--- config.mk ---
export PLATFORM = ihp-sg13g2
export DESIGN_NAME = instr_fetch_stage
export DESIGN_NICKNAME = d
export VERILOG_FILES = /design/src/rtl/instr_fetch_stage.sv
export SDC_FILE = /design/constraint.sdc
export NUM_CORES = 1
export LEC_CHECK = 0
export BUFFER_PORTS_ARGS = -buffer_cell sg13g2_buf_2
export CAP_MARGIN = 25
export CORE_ASPECT_RATIO = 1.2
export CORE_UTILIZATION = 45
export DETAILED_ROUTE_END_ITERATION = 16
export PLACE_DENSITY_LB_ADDON = 0.25
export SYNTH_ARGS = -nofsm -noshare
export SYNTH_HDL_FRONTEND = slang
export SYNTH_SLANG_ARGS = --single-unit
--- constraint.sdc ---
create_clock -name clk -period 2 [get_ports clk]
set_clock_uncertainty 0.2 [all_clocks]
set_input_delay 0 -clock clk [delete_from_list [all_inputs] [get_ports clk]]
set_output_delay 0 -clock clk [all_outputs]
set_load 0.01 [all_outputs]
--- src/rtl/instr_fetch_stage.sv ---
// Instruction fetch stage: owns the PC, talks to instruction memory over a
// req/rsp pair, and presents one decoded instruction at a time downstream.
module instr_fetch_stage #(
  parameter logic [31:0] RESET_PC  = 32'h0000_0000,
  parameter logic [31:0] NOP_INSTR = 32'h0000_0013
) (
  input  logic        clk,
  input  logic        rst,
  output logic        imem_req_valid,
  input  logic        imem_req_ready,
  output logic [31:0] imem_addr,
  input  logic        imem_rsp_valid,
  input  logic [31:0] imem_rsp_data,
  input  logic        redirect_valid,
  input  logic [31:0] redirect_pc,
  input  logic        stall,
  output logic [31:0] inst,
  output logic [31:0] inst_pc,
  output logic        inst_valid,
  output logic [6:0]  opcode,
  output logic [4:0]  rd,
  output logic [2:0]  funct3,
  output logic [4:0]  rs1,
  output logic [4:0]  rs2,
  output logic [6:0]  funct7
);

  typedef enum logic [1:0] {
    S_REQ,
    S_WAIT,
    S_DROP,
    S_HOLD
  } state_t;

  state_t      state;
  logic        req_q;
  logic [31:0] pc;
  logic [31:0] rpc;

  assign rpc            = {redirect_pc[31:2], 2'b00};
  assign imem_req_valid = req_q;
  assign imem_addr      = pc;

  assign opcode = inst[6:0];
  assign rd     = inst[11:7];
  assign funct3 = inst[14:12];
  assign rs1    = inst[19:15];
  assign rs2    = inst[24:20];
  assign funct7 = inst[31:25];

  always_ff @(posedge clk) begin
    if (rst) begin
      state      <= S_REQ;
      req_q      <= 1'b1;
      pc         <= RESET_PC;
      inst       <= NOP_INSTR;
      inst_pc    <= '0;
      inst_valid <= 1'b0;
    end else begin
      unique case (state)
        S_REQ: begin
          if (redirect_valid)
            pc <= rpc;
          // an accepted request under a redirect is already stale
          if (imem_req_ready) begin
            state <= redirect_valid ? S_DROP : S_WAIT;
            req_q <= 1'b0;
          end
        end
        S_WAIT: begin
          if (redirect_valid) begin
            pc <= rpc;
            if (imem_rsp_valid) begin
              state <= S_REQ;
              req_q <= 1'b1;
            end else begin
              state <= S_DROP;
            end
          end else if (imem_rsp_valid) begin
            inst       <= imem_rsp_data;
            inst_pc    <= pc;
            pc         <= pc + 32'd4;
            inst_valid <= 1'b1;
            state      <= S_HOLD;
          end
        end
        S_DROP: begin
          if (redirect_valid)
            pc <= rpc;
          if (imem_rsp_valid) begin
            state <= S_REQ;
            req_q <= 1'b1;
          end
        end
        S_HOLD: begin
          if (redirect_valid || !stall) begin
            inst_valid <= 1'b0;
            state      <= S_REQ;
            req_q      <= 1'b1;
            if (redirect_valid)
              pc <= rpc;
          end
        end
        default: begin
          state <= S_REQ;
          req_q <= 1'b1;
        end
      endcase
    end
  end

endmodule

==> impl_summary.log, run 1 <==
[metrics] run status: finished, violations left
[metrics] violated checks: fanout limit
[metrics] crit path setup slack, layout: 131 ps
[metrics] count of mapped cells out of synthesis: 577
[metrics] area overhead of the layout relative to synthesis: 50.4%
[metrics] Psw: 0.800 mW
[metrics] Setup crit end kind: flip-flop
[metrics] vias per cell: 5.47
[metrics] IO Pins: 200
[metrics] register bit total from synthesis: 96
[metrics] P_leak: 481 nW
[metrics] worst hold start: redirect_valid
[metrics] final std cell area, no fill: 0.0135 mm²
[metrics] path category of the worst min-delay check: primary input to flip-flop
[metrics] ratio of total power to cell area: 363 mW/mm²
[metrics] Core Rows: 40
[metrics] number of diodes added for antenna fixing: 0
[metrics] number of clock sinks: 96
[metrics] Worst Hold Margin: 15.9 ps
[metrics] starting DRC count in detailed routing: 319
[metrics] Crit Path Category: flip-flop to flip-flop
[metrics] clock tree from TritonCTS: done
[metrics] tightest slew margin relative to the limit: 0.876
[metrics] post-synthesis instance area: 0.00896 mm²
[metrics] sequential share of power: 0.554
[metrics] kind of launch point of the worst setup path: flip-flop
[metrics] synth top area cells: dfrbpq_1 52%, nand2_1 11%, a21oi_1 8.7%
[metrics] aggregate routed wire length: 23.9 mm
[metrics] final-report hold violation count: 0
[metrics] largest net degree at the start of global routing: 17
[metrics] top cell type's share of synthesized area: 0.525
[metrics] overflow left after global routing: 0
[metrics] Final Setup Violations: 0
[metrics] RR Startpoint: state[0]$_SDFFE_PP0P_
[metrics] number of max-fanout violations in the final report: 1
[metrics] post-synthesis sequential area ratio: 0.525
[metrics] CP required: 1980 ps
[metrics] setup repair after global routing missed its margin: false
[metrics] DRC errors left: 0
[metrics] initial cell density of the core: 0.462
[metrics] Longest Clk Path Bufs: 2
[metrics] min Tclk post-route: 1870 ps
[metrics] antenna violations before repair: 0
[metrics] Max FO, Critical Path: 8
[metrics] x dimension of the die: 164 µm
[metrics] Largest delay share family, worst path: buffers and inverters
[metrics] first-pass GRT wire length: 36.3 mm
[metrics] Well Taps: 0
[metrics] total power draw: 4.89 mW
[metrics] slowest cell on the critical path: dlygate4sd3_1
[metrics] number of buffers and inverters on the critical path: 4
[metrics] Yosys warnings: 1
[metrics] overall die height: 190 µm
[metrics] vias in the first global route: 5146
[metrics] worst setup slack before clock tree synthesis: 286 ps
[metrics] clock root buffer: buf_8
[metrics] final weighted congestion of routability-driven global placement: 0.577
[metrics] Max Slew Vio Count: 0
[metrics] clock-pin slew on the worst setup and hold paths: 30 ps
[metrics] Synth Flop Type: dfrbpq_1
[metrics] Post-DP Area: 0.0111 mm²
[metrics] delay of the slowest critical-path stage: 390 ps
[metrics] residual antenna-violating net count after detailed routing: 0
[metrics] die area: 0.0311 mm²
[metrics] most used standard cells in the synthesized netlist: 135 x nand2_1, 96 x dfrbpq_1, 86 x a21oi_1
[metrics] Critical Path Source: state[0]$_SDFFE_PP0P_
[metrics] Detail Placement HPWL: 17.9 mm
[metrics] count of maximum capacitance violations: 0
[metrics] count of TritonRoute iterations in the first routing pass: 5
[metrics] number of levels in the clock H-tree: 4
[metrics] Tcrit/Tclk final: 0.935
[metrics] Wirelength per Cell: 25.0 µm
[metrics] Internal Dissipation: 4.09 mW
[metrics] switching part of the total power: 0.164
[metrics] vias after detailed routing: 5225
[metrics] Floorplan Core Area: 0.0194 mm²
[metrics] share of cells above drive strength 1: 0.228
[metrics] worst-skew pair later-pin latency: 300 ps
[metrics] Peak Freq: 535 MHz
[metrics] most area-hungry cell type in the Yosys netlist: dfrbpq_1
[metrics] Mean Syn Cell Area: 15.5 µm²
[metrics] number of buffers added by the clock tree synthesis step: 17
[metrics] worst vdd ir: 8640 µV
[metrics] Clk network pwr share: 0.361
[metrics] chain of cells forming the critical path: buf_2 -> nor2b_2 -> buf_1 -> a21oi_1 -> dlygate4sd3_1 -> nor3_1 -> dlygate4sd3_1
[metrics] critical path data arrival time: 1850 ps
[metrics] Combinational Power Share: 0.085
[metrics] total negative slack for setup checks: 0 ps
[metrics] Cell variety after synth: 34
[metrics] Port Buffer Count: 193
[metrics] global-route usage over all layers: 0.104
[metrics] Tightest Pin Transition: 312 ps
[metrics] Nets: 1028
[metrics] library cell with the highest instance count after synthesis: nand2_1
[metrics] cell type with the highest occurrence count on the critical path: dlygate4sd3_1
-- final cells by class --
cell class	instances	area [µm²]
Fill cell	882	5900
Inverter	15	81.6
Sequential cell	96	4700
Multi-Input combinational cell	380	3460
Tie cell	100	726
Clock buffer	17	749
Timing Repair Buffer	348	3760
-- cells by family after synthesis --
| kind of cell | share of synthesized area |
|---|---|
| buffers and inverters | 0.0879 |
| flip-flops | 0.525 |
| XOR/XNOR | 0.0227 |
| AO/OA/AOI/OAI | 0.130 |
| multiplexers | 0.00810 |
| other | 0.00162 |
| AND/OR/NAND/NOR | 0.225 |
-- stage by stage --
| step | instances | utilization |
|---|---|---|
| after CTS | 953 | 0.694 |
| after detailed placement | 840 | 0.575 |
| after floorplan | 675 | - |
| final | 956 | 0.695 |
| after global routing | 956 | 0.695 |
| after global placement | 840 | 0.575 |
-- worst reg2reg max path: stages (launching register included) --
cell	delay, ps
dfrbpq_1	200
buf_2	130
nor2b_2	170
buf_1	130
a21oi_1	70
dlygate4sd3_1	380
nor3_1	80
dlygate4sd3_1	390
-- worst paths after layout --
path,slack (ps),end,cells after the start
max,130,state[1]$_SDFFE_PP0P_,7
min,20,imem_addr[17]$_SDFFE_PP0P_,4
max reg2reg,130,state[1]$_SDFFE_PP0P_,7
min reg2reg,100,inst_pc[2]$_SDFFE_PP0P_,2
-- registers in the layout (all words and copies together), names as in the netlist --
register and flops:
inst 32, imem_addr 30, inst_valid 1, state 2, imem_req_valid 1, inst_pc 30
-- power by group through the flow --
stage / logic, mW / registers [mW] / clock network, mW
4_1_cts: 0.406 / 2.71 / 1.80
6_report: 0.417 / 2.71 / 1.76
5_1_grt: 0.455 / 2.71 / 1.87
3_3_place_gp: 0.273 / 2.73 / 0
2_1_floorplan: 0.149 / 2.72 / 0
3_5_place_dp: 0.280 / 2.73 / 0
-- what timing repair did --
item / in CTS / in global routing
setup buffers: 0 / 3
hold endpoints to repair: 79 / 0
gates resized for setup: 0 / 1
hold buffers: 96 / 0
setup endpoints to repair: 0 / 1
-- placed cells by master (no fill, tap or decap), types with 17 or more instances in the layout --
| cell type | n |
|---|---|
| nand2_1 | 135 |
| buf_2 | 196 |
| nor2_1 | 17 |
| o21ai_1 | 21 |
| nor3_1 | 20 |
| tiehi | 96 |
| buf_1 | 55 |
| dfrbpq_1 | 96 |
| a21oi_1 | 86 |
| dlygate4sd3_1 | 96 |
-- layer usage --
layer	wire [µm]	track usage
Metal2	13100	0.276
Metal3	9700	0.148
Metal4	1150	0.00359
Metal5	6	0
Power figures use the tool's default switching activity.
==> inputs of run 2 (changes only) <==
--- a/config.mk
+++ b/config.mk
@@ -8,9 +8,9 @@
 export BUFFER_PORTS_ARGS = -buffer_cell sg13g2_buf_2
 export CAP_MARGIN = 25
 export CORE_ASPECT_RATIO = 1.2
-export CORE_UTILIZATION = 45
+export CORE_UTILIZATION = 51
 export DETAILED_ROUTE_END_ITERATION = 16
-export PLACE_DENSITY_LB_ADDON = 0.25
+export PLACE_DENSITY = 0.82
 export SYNTH_ARGS = -nofsm -noshare
 export SYNTH_HDL_FRONTEND = slang
 export SYNTH_SLANG_ARGS = --single-unit
==> run 2 against run 1 <==
The flow still finishes with violations (fanout limit). Hold slack better by 42 ps. Flip-flop and latch count stayed put. Total power is 0.53% lower. Maximum frequency is 3.5% lower. Via count is 0.34% lower. Critical path type unchanged.
==> impl_summary.log, run 2 (synthesized netlist as in run 1, its figures left out) <==
[metrics] number of diodes added for antenna fixing: 0 (unchanged)
[metrics] Tcrit/Tclk final: 0.969 (was 0.935)
[metrics] sum of routed wire segments on Metal2: 13.5 mm (was 13.1 mm)
[metrics] first-pass GRT wire length: 37.1 mm (was 36.3 mm)
[metrics] Core Rows: 38 (was 40)
[metrics] setup slack of the most critical reg-to-reg path: 60 ps (was 130 ps)
[metrics] Setup crit end kind: flip-flop (unchanged)
[metrics] path category of the worst min-delay check: primary input to flip-flop (unchanged)
[metrics] Crit Path Category: flip-flop to flip-flop (unchanged)
[metrics] overflow left after global routing: 0 (unchanged)
[metrics] RR Startpoint: state[0]$_SDFFE_PP0P_ (unchanged)
[metrics] final-report hold violation count: 0 (unchanged)
[metrics] run status: finished, violations left (unchanged)
[metrics] Final Setup Violations: 0 (unchanged)
[metrics] Largest delay share family, worst path: buffers and inverters (unchanged)
[metrics] Longest Clk Path Bufs: 2 (unchanged)
[metrics] number of buffers added by the clock tree synthesis step: 17 (unchanged)
[metrics] x dimension of the die: 156 µm (was 164 µm)
[metrics] delay of the slowest critical-path stage: 390 ps (about the same)
[metrics] Psw: 0.792 mW (was 0.800 mW)
[metrics] leading cell type in the layout, fill and taps excluded: buf_2 (unchanged)
[metrics] amount of wire on Metal3 after detailed routing: 9.48 mm (was 9.70 mm)
[metrics] clock root buffer: buf_8 (unchanged)
[metrics] kind of launch point of the worst setup path: flip-flop (unchanged)
[metrics] share of cells above drive strength 1: 0.234 (was 0.228)
[metrics] number of clock sinks: 96 (unchanged)
[metrics] slowest cell on the critical path: dlygate4sd3_1 (unchanged)
[metrics] starting DRC count in detailed routing: 399 (was 319)
[metrics] Tightest Pin Transition: 347 ps (was 312 ps)
[metrics] number of flip-flops under the largest register name: 32 (unchanged)
[metrics] vias per cell: 5.52 (was 5.47)
[metrics] count of placed standard cells including taps: 838 (was 840)
[metrics] global-route usage over all layers: 0.115 (was 0.104)
[metrics] CP required: 1980 ps (about the same)
[metrics] die area: 0.0281 mm² (was 0.0311 mm²)
[metrics] Clk network pwr share: 0.361 (about the same)
[metrics] Max FO, Critical Path: 7 (was 8)
[metrics] overall die height: 180 µm (was 190 µm)
[metrics] residual antenna-violating net count after detailed routing: 0 (unchanged)
[metrics] Combinational Power Share: 0.082 (was 0.085)
[metrics] chain of cells forming the critical path: buf_1 -> and3_2 -> a21oi_1 -> a21oi_1 -> dlygate4sd3_1 -> nor3_1 -> dlygate4sd3_1 (was buf_2 -> nor2b_2 -> buf_1 -> a21oi_1 -> dlygate4sd3_1 -> nor3_1 -> dlygate4sd3_1)
[metrics] IO Pins: 200 (unchanged)
[metrics] Peak Freq: 516 MHz (was 535 MHz)
[metrics] Nets: 1016 (was 1028)
[metrics] initial cell density of the core: 0.518 (was 0.462)
[metrics] clock-pin slew on the worst setup and hold paths: 30 ps (about the same)
[metrics] Floorplan Core Area: 0.0173 mm² (was 0.0194 mm²)
[metrics] Post-DP Area: 0.0111 mm² (about the same)
[metrics] count of maximum capacitance violations: 0 (unchanged)
[metrics] Critical Path Stages: 7 (unchanged)
[metrics] final weighted congestion of routability-driven global placement: 0.572 (was 0.577)
[metrics] instance count along the most critical hold path: 4 (unchanged)
[metrics] number of max-fanout violations in the final report: 1 (unchanged)
[metrics] final non-filler cell total: 944 (was 956)
[metrics] critical path data arrival time: 1910 ps (was 1850 ps)
[metrics] Detail Placement HPWL: 17.1 mm (was 17.9 mm)
[metrics] switching part of the total power: 0.163 (was 0.164)
[metrics] worst vdd ir: 8470 µV (was 8640 µV)
[metrics] area overhead of the layout relative to synthesis: 48.4% (was 50.4%)
[metrics] Internal Dissipation: 4.07 mW (was 4.09 mW)
[metrics] P_leak: 359 nW (was 481 nW)
[metrics] Critical Path Source: state[0]$_SDFFE_PP0P_ (unchanged)
[metrics] tightest slew margin relative to the limit: 0.862 (was 0.876)
[metrics] top library cells by usage in the layout, fill and taps aside: 196 x buf_2, 135 x nand2_1, 96 x tiehi, 95 x dfrbpq_1, 86 x a21oi_1 (was 196 x buf_2, 135 x nand2_1, 96 x dlygate4sd3_1, 96 x dfrbpq_1, 96 x tiehi)
[metrics] Well Taps: 0 (unchanged)
[metrics] worst setup slack before clock tree synthesis: 292 ps (was 286 ps)
[metrics] largest net degree at the start of global routing: 17 (unchanged)
[metrics] vias in the first global route: 5203 (was 5146)
[metrics] number of buffers and inverters on the critical path: 3 (was 4)
[metrics] Port Buffer Count: 193 (unchanged)
[metrics] routed length on Metal4: 1.10 mm (was 1.15 mm)
[metrics] vias after detailed routing: 5207 (was 5225)
[metrics] total negative slack for setup checks: 0 ps (unchanged)
[metrics] sequential share of power: 0.557 (was 0.554)
[metrics] violated checks: fanout limit (unchanged)
[metrics] clock tree from TritonCTS: done (unchanged)
[metrics] aggregate routed wire length: 24.1 mm (was 23.9 mm)
[metrics] ratio of total power to cell area: 366 mW/mm² (was 363 mW/mm²)
[metrics] number of levels in the clock H-tree: 4 (unchanged)
[metrics] worst-skew pair later-pin latency: 290 ps (was 300 ps)
[metrics] crit path setup slack, layout: 62.5 ps (was 131 ps)
[metrics] Max Slew Vio Count: 0 (unchanged)
[metrics] min Tclk post-route: 1940 ps (was 1870 ps)
[metrics] Biggest register: inst (unchanged)
[metrics] count of TritonRoute iterations in the first routing pass: 4 (was 5)
[metrics] DRC errors left: 0 (unchanged)
[metrics] worst hold start: imem_rsp_data[6] (was redirect_valid)
[metrics] antenna violations before repair: 0 (unchanged)
[metrics] final std cell area, no fill: 0.0133 mm² (was 0.0135 mm²)
[metrics] worst r2r path cells: 7 (unchanged)
[metrics] Wirelength per Cell: 25.5 µm (was 25.0 µm)
==> run 2: changes by cell type in the layout (fill, tap and decap cells not counted) <==
cell and change:
and3_1 -1, dfrbpq_1 -1, nor4_1 -1, nor4_2 +1
nor2_2 +1, and3_2 +1, buf_4 -1, dfrbpq_2 +1
nor2_1 -1, dlygate4sd3_1 -11
==> run 2: worst min-delay path: cells and delay by family <==
family,cells,cell delay (ps)
AND/OR/NAND/NOR,1,30
buffers and inverters,2,430
AO/OA/AOI/OAI,1,50
==> run 2: routing by layer <==
| layer | global-route usage | up-vias | part of all wire |
|---|---|---|---|
| Metal4 | 0.00597 | 0 | 0.046 |
| Metal3 | 0.159 | 181 | 0.39 |
| Metal5 | 0 | - | 0 |
| Metal1 | - | 2617 | - |
| Metal2 | 0.311 | 2409 | 0.56 |
==> run 2: power groups by stage <==
| stage | combinational, mW | clock [mW] | sequential [mW] |
|---|---|---|---|
| global route | 0.435 | 1.85 | 2.72 |
| finish | 0.400 | 1.76 | 2.71 |
| CTS | 0.385 | 1.78 | 2.71 |
| detailed placement | 0.277 | 0 | 2.73 |
| global placement | 0.271 | 0 | 2.73 |
| floorplan | 0.149 | 0 | 2.72 |
==> run 2: repair_timing <==
action                                 4_1_cts  5_1_grt
endpoints found under the hold margin       83        0
setup buffers                                0        4
hold buffers                                85        0
resized for setup                            0        6
setup endpoints to repair                    0        8
==> run 2: cell type report <==
| class | count | area, µm² |
|---|---|---|
| flip-flops and latches | 96 | 4700 |
| clock buffers | 17 | 749 |
| tie cells | 100 | 726 |
| fillers | 718 | 4010 |
| multi-input cells | 380 | 3470 |
| inverters | 15 | 81.6 |
| repair buffers | 336 | 3570 |
==> run 2: worst paths after layout <==
check | to
setup / recovery | imem_addr[3]$_SDFFE_PP0P_
hold / removal | inst[6]$_SDFFE_PP0P_
setup reg to reg | imem_addr[3]$_SDFFE_PP0P_
hold reg to reg | inst_pc[31]$_SDFFE_PP0P_
==> run 2: through the flow <==
step	hold WS [ps]	total power, mW	utilization
floorplan	-94.2	2.87	-
CTS	37.2	4.88	0.766
detailed placement	-23.7	3.01	0.642
finish	57.7	4.86	0.768
global placement	-30.0	3.00	0.642
global route	50.4	5.00	0.768
==> inputs of run 3 (changes only) <==
--- a/config.mk
+++ b/config.mk
@@ -8,6 +8,7 @@
 export BUFFER_PORTS_ARGS = -buffer_cell sg13g2_buf_2
 export CAP_MARGIN = 25
 export CORE_ASPECT_RATIO = 1.2
+export CORE_MARGIN = 18
 export CORE_UTILIZATION = 51
 export DETAILED_ROUTE_END_ITERATION = 16
 export PLACE_DENSITY = 0.82
==> constraint.sdc (replaced) <==
create_clock -name clk -period 2 [get_ports clk]
set_clock_uncertainty 0.2 [all_clocks]
set_input_delay 0 -clock clk [delete_from_list [all_inputs] [get_ports clk]]
set_output_delay 0 -clock clk [all_outputs]
set_load 0.05 [all_outputs]
==> run 3 against run 2 <==
The flow still finishes with violations (fanout limit). Sequential share of layout area down 0.75 points. Utilization increased by 1.7 points. Maximum frequency is 1.8% lower. Critical endpoint is now imem_addr[26]$_SDFFE_PP0P_. Critical path type unchanged. Wire length rose by 5.0%. Cell area increased by 2.2%. Total power rose by 2.8%. Sequential power hardly changed. Non-clock buffer count grew 19. Die area is 1.2% higher. Worst setup slack got worse by 35 ps. Clock-buffer cell count unchanged. Clock power barely moved.
==> impl_summary.log, run 3 (synthesized netlist as in run 1, its figures left out) <==
[metrics] run status: finished, violations left (unchanged)
[metrics] violated checks: fanout limit (unchanged)
[metrics] global-route usage over all layers: 0.118 (was 0.115)
[metrics] Tightest Pin Transition: 296 ps (was 347 ps)
[metrics] Setup crit end kind: flip-flop (unchanged)
[metrics] count of maximum capacitance violations: 0 (unchanged)
[metrics] Biggest register: inst (unchanged)
[metrics] number of levels in the clock H-tree: 4 (unchanged)
[metrics] clock tree from TritonCTS: done (unchanged)
[metrics] Core Rows: 38 (unchanged)
[metrics] Nets: 1035 (was 1016)
[metrics] Well Taps: 0 (unchanged)
[metrics] number of flip-flops under the largest register name: 32 (unchanged)
[metrics] worst vdd ir: 8190 µV (was 8470 µV)
[metrics] top library cells by usage in the layout, fill and taps aside: 200 x buf_2, 134 x nand2_1, 102 x dlygate4sd3_1, 96 x tiehi, 94 x dfrbpq_1 (was 196 x buf_2, 135 x nand2_1, 96 x tiehi, 95 x dfrbpq_1, 86 x a21oi_1)
[metrics] critical path data arrival time: 1940 ps (was 1910 ps)
[metrics] number of diodes added for antenna fixing: 0 (unchanged)
[metrics] kind of launch point of the worst setup path: flip-flop (unchanged)
[metrics] sum of routed wire segments on Metal2: 14.0 mm (was 13.5 mm)
[metrics] Floorplan Core Area: 0.0173 mm² (unchanged)
[metrics] Detail Placement HPWL: 17.5 mm (was 17.1 mm)
[metrics] Port Buffer Count: 193 (unchanged)
[metrics] residual antenna-violating net count after detailed routing: 0 (unchanged)
[metrics] total power draw: 5.00 mW (was 4.86 mW)
[metrics] largest net degree at the start of global routing: 17 (unchanged)
[metrics] x dimension of the die: 157 µm (was 156 µm)
[metrics] amount of wire on Metal3 after detailed routing: 9.50 mm (was 9.48 mm)
[metrics] overflow left after global routing: 0 (unchanged)
[metrics] Longest Clk Path Bufs: 2 (unchanged)
[metrics] P_leak: 350 nW (was 359 nW)
[metrics] aggregate routed wire length: 25.3 mm (was 24.1 mm)
[metrics] ratio of total power to cell area: 368 mW/mm² (was 366 mW/mm²)
[metrics] clock root buffer: buf_8 (unchanged)
[metrics] Layout fillers: 694 (was 718)
[metrics] IO Pins: 200 (unchanged)
[metrics] path category of the worst min-delay check: primary input to flip-flop (unchanged)
[metrics] Psw: 0.912 mW (was 0.792 mW)
[metrics] min Tclk post-route: 1970 ps (was 1940 ps)
[metrics] overall die height: 181 µm (was 180 µm)
[metrics] first-pass GRT wire length: 37.9 mm (was 37.1 mm)
[metrics] count of TritonRoute iterations in the first routing pass: 5 (was 4)
[metrics] Critical Path Source: imem_addr[16]$_SDFFE_PP0P_ (was state[0]$_SDFFE_PP0P_)
[metrics] Max Slew Vio Count: 0 (unchanged)
[metrics] area overhead of the layout relative to synthesis: 51.7% (was 48.4%)
[metrics] Combinational Power Share: 0.104 (was 0.082)
[metrics] number of buffers added by the clock tree synthesis step: 17 (unchanged)
[metrics] Final Setup Violations: 0 (unchanged)
[metrics] leading cell type in the layout, fill and taps excluded: buf_2 (unchanged)
[metrics] CP required: 1970 ps (was 1980 ps)
[metrics] number of max-fanout violations in the final report: 1 (unchanged)
[metrics] Max FO, Critical Path: 6 (was 7)
[metrics] tightest slew margin relative to the limit: 0.882 (was 0.862)
[metrics] vias after detailed routing: 5488 (was 5207)
[metrics] area used by multi-input combinational logic: 0.00346 mm² (was 0.00347 mm²)
[metrics] Internal Dissipation: 4.09 mW (was 4.07 mW)
[metrics] vias in the first global route: 5216 (was 5203)
[metrics] Peak Freq: 507 MHz (was 516 MHz)
[metrics] FF/Latch Area: 0.00471 mm² (was 0.00470 mm²)
[metrics] Clk network pwr share: 0.354 (was 0.361)
[metrics] final weighted congestion of routability-driven global placement: 0.571 (was 0.572)
[metrics] Wirelength per Cell: 26.3 µm (was 25.5 µm)
[metrics] clock-pin slew on the worst setup and hold paths: 30 ps (about the same)
[metrics] Tcrit/Tclk final: 0.986 (was 0.969)
[metrics] RR Startpoint: imem_addr[16]$_SDFFE_PP0P_ (was state[0]$_SDFFE_PP0P_)
[metrics] routed length on Metal4: 1.70 mm (was 1.10 mm)
[metrics] switching part of the total power: 0.182 (was 0.163)
[metrics] worst hold start: imem_rsp_data[31] (was imem_rsp_data[6])
[metrics] die area: 0.0285 mm² (was 0.0281 mm²)
[metrics] final-report hold violation count: 0 (unchanged)
[metrics] vias per cell: 5.70 (was 5.52)
[metrics] share of cells above drive strength 1: 0.235 (was 0.234)
[metrics] number of clock sinks: 96 (unchanged)
[metrics] antenna violations before repair: 0 (unchanged)
[metrics] sequential share of power: 0.542 (was 0.557)
[metrics] Crit Path Category: flip-flop to flip-flop (unchanged)
[metrics] initial cell density of the core: 0.518 (unchanged)
[metrics] total negative slack for setup checks: 0 ps (unchanged)
[metrics] worst-skew pair later-pin latency: 290 ps (about the same)
[metrics] DRC errors left: 0 (unchanged)
[metrics] starting DRC count in detailed routing: 420 (was 399)
[run 3: cell count changes in the layout (fill, tap and decap cells not counted), sizes merged]
| cell | before | now |
|---|---|---|
| buf | 268 | 270 |
| dlygate4sd3 | 85 | 102 |
[run 3: final cells by class]
type,instances,share of cell area
Tie cell,100,0.0534
Clock buffer,17,0.0551
Inverter,15,0.00614
Sequential cell,96,0.346
Multi-Input combinational cell,380,0.255
Timing Repair Buffer,355,0.284
[run 3: stage by stage]
step	cells	hold slack [ps]	cell area (µm²)	utilization	worst slack [ps]
floorplan	675	-94.2	9670	-	319
global placement	838	-29.8	11100	0.642	374
detailed placement	838	-25.2	11100	0.642	308
CTS	957	27.2	13500	0.782	45.8
global route	963	26.0	13600	0.785	-55.7
finish	963	55.0	13600	0.785	27.7
[run 3: worst max-delay path, cell delays in order (launching register included)]
cell,delay (ps)
dfrbpq_1,240
nand4_1,200
or4_1,270
nor4_1,200
mux2_1,210
nor4_1,120
dlygate4sd3_1,410
[run 3: what timing repair did]
action | in CTS | in global routing
endpoints found under the setup margin | 0 | 16
resized for setup | 0 | 11
hold endpoints to repair | 71 | 0
setup buffers | 0 | 6
hold buffers | 102 | 0
[run 3: worst paths after layout]
| path | end | slack (ps) | depth (start not counted) |
|---|---|---|---|
| worst min-delay path | inst[31]$_SDFFE_PP0P_ | 60 | 4 |
| worst min register to register | inst_pc[4]$_SDFFE_PP0P_ | 100 | 2 |
| worst max register to register | imem_addr[26]$_SDFFE_PP0P_ | 30 | 6 |
| worst max-delay path | imem_addr[26]$_SDFFE_PP0P_ | 30 | 6 |
[run 3: power by group through the flow]
stage / clock, mW / combinational (mW) / sequential, mW
3_5_place_dp: 0 / 0.381 / 2.73
3_3_place_gp: 0 / 0.373 / 2.73
5_1_grt: 1.86 / 0.555 / 2.72
6_report: 1.77 / 0.520 / 2.71
2_1_floorplan: 0 / 0.168 / 2.81
4_1_cts: 1.79 / 0.503 / 2.71
[run 3: routing by layer]
metal	part of all wire	GRT usage	up-vias
Metal5	0.0017	0	-
Metal2	0.56	0.330	2552
Metal4	0.067	0.00639	6
Metal1	-	-	2659
Metal3	0.38	0.153	271
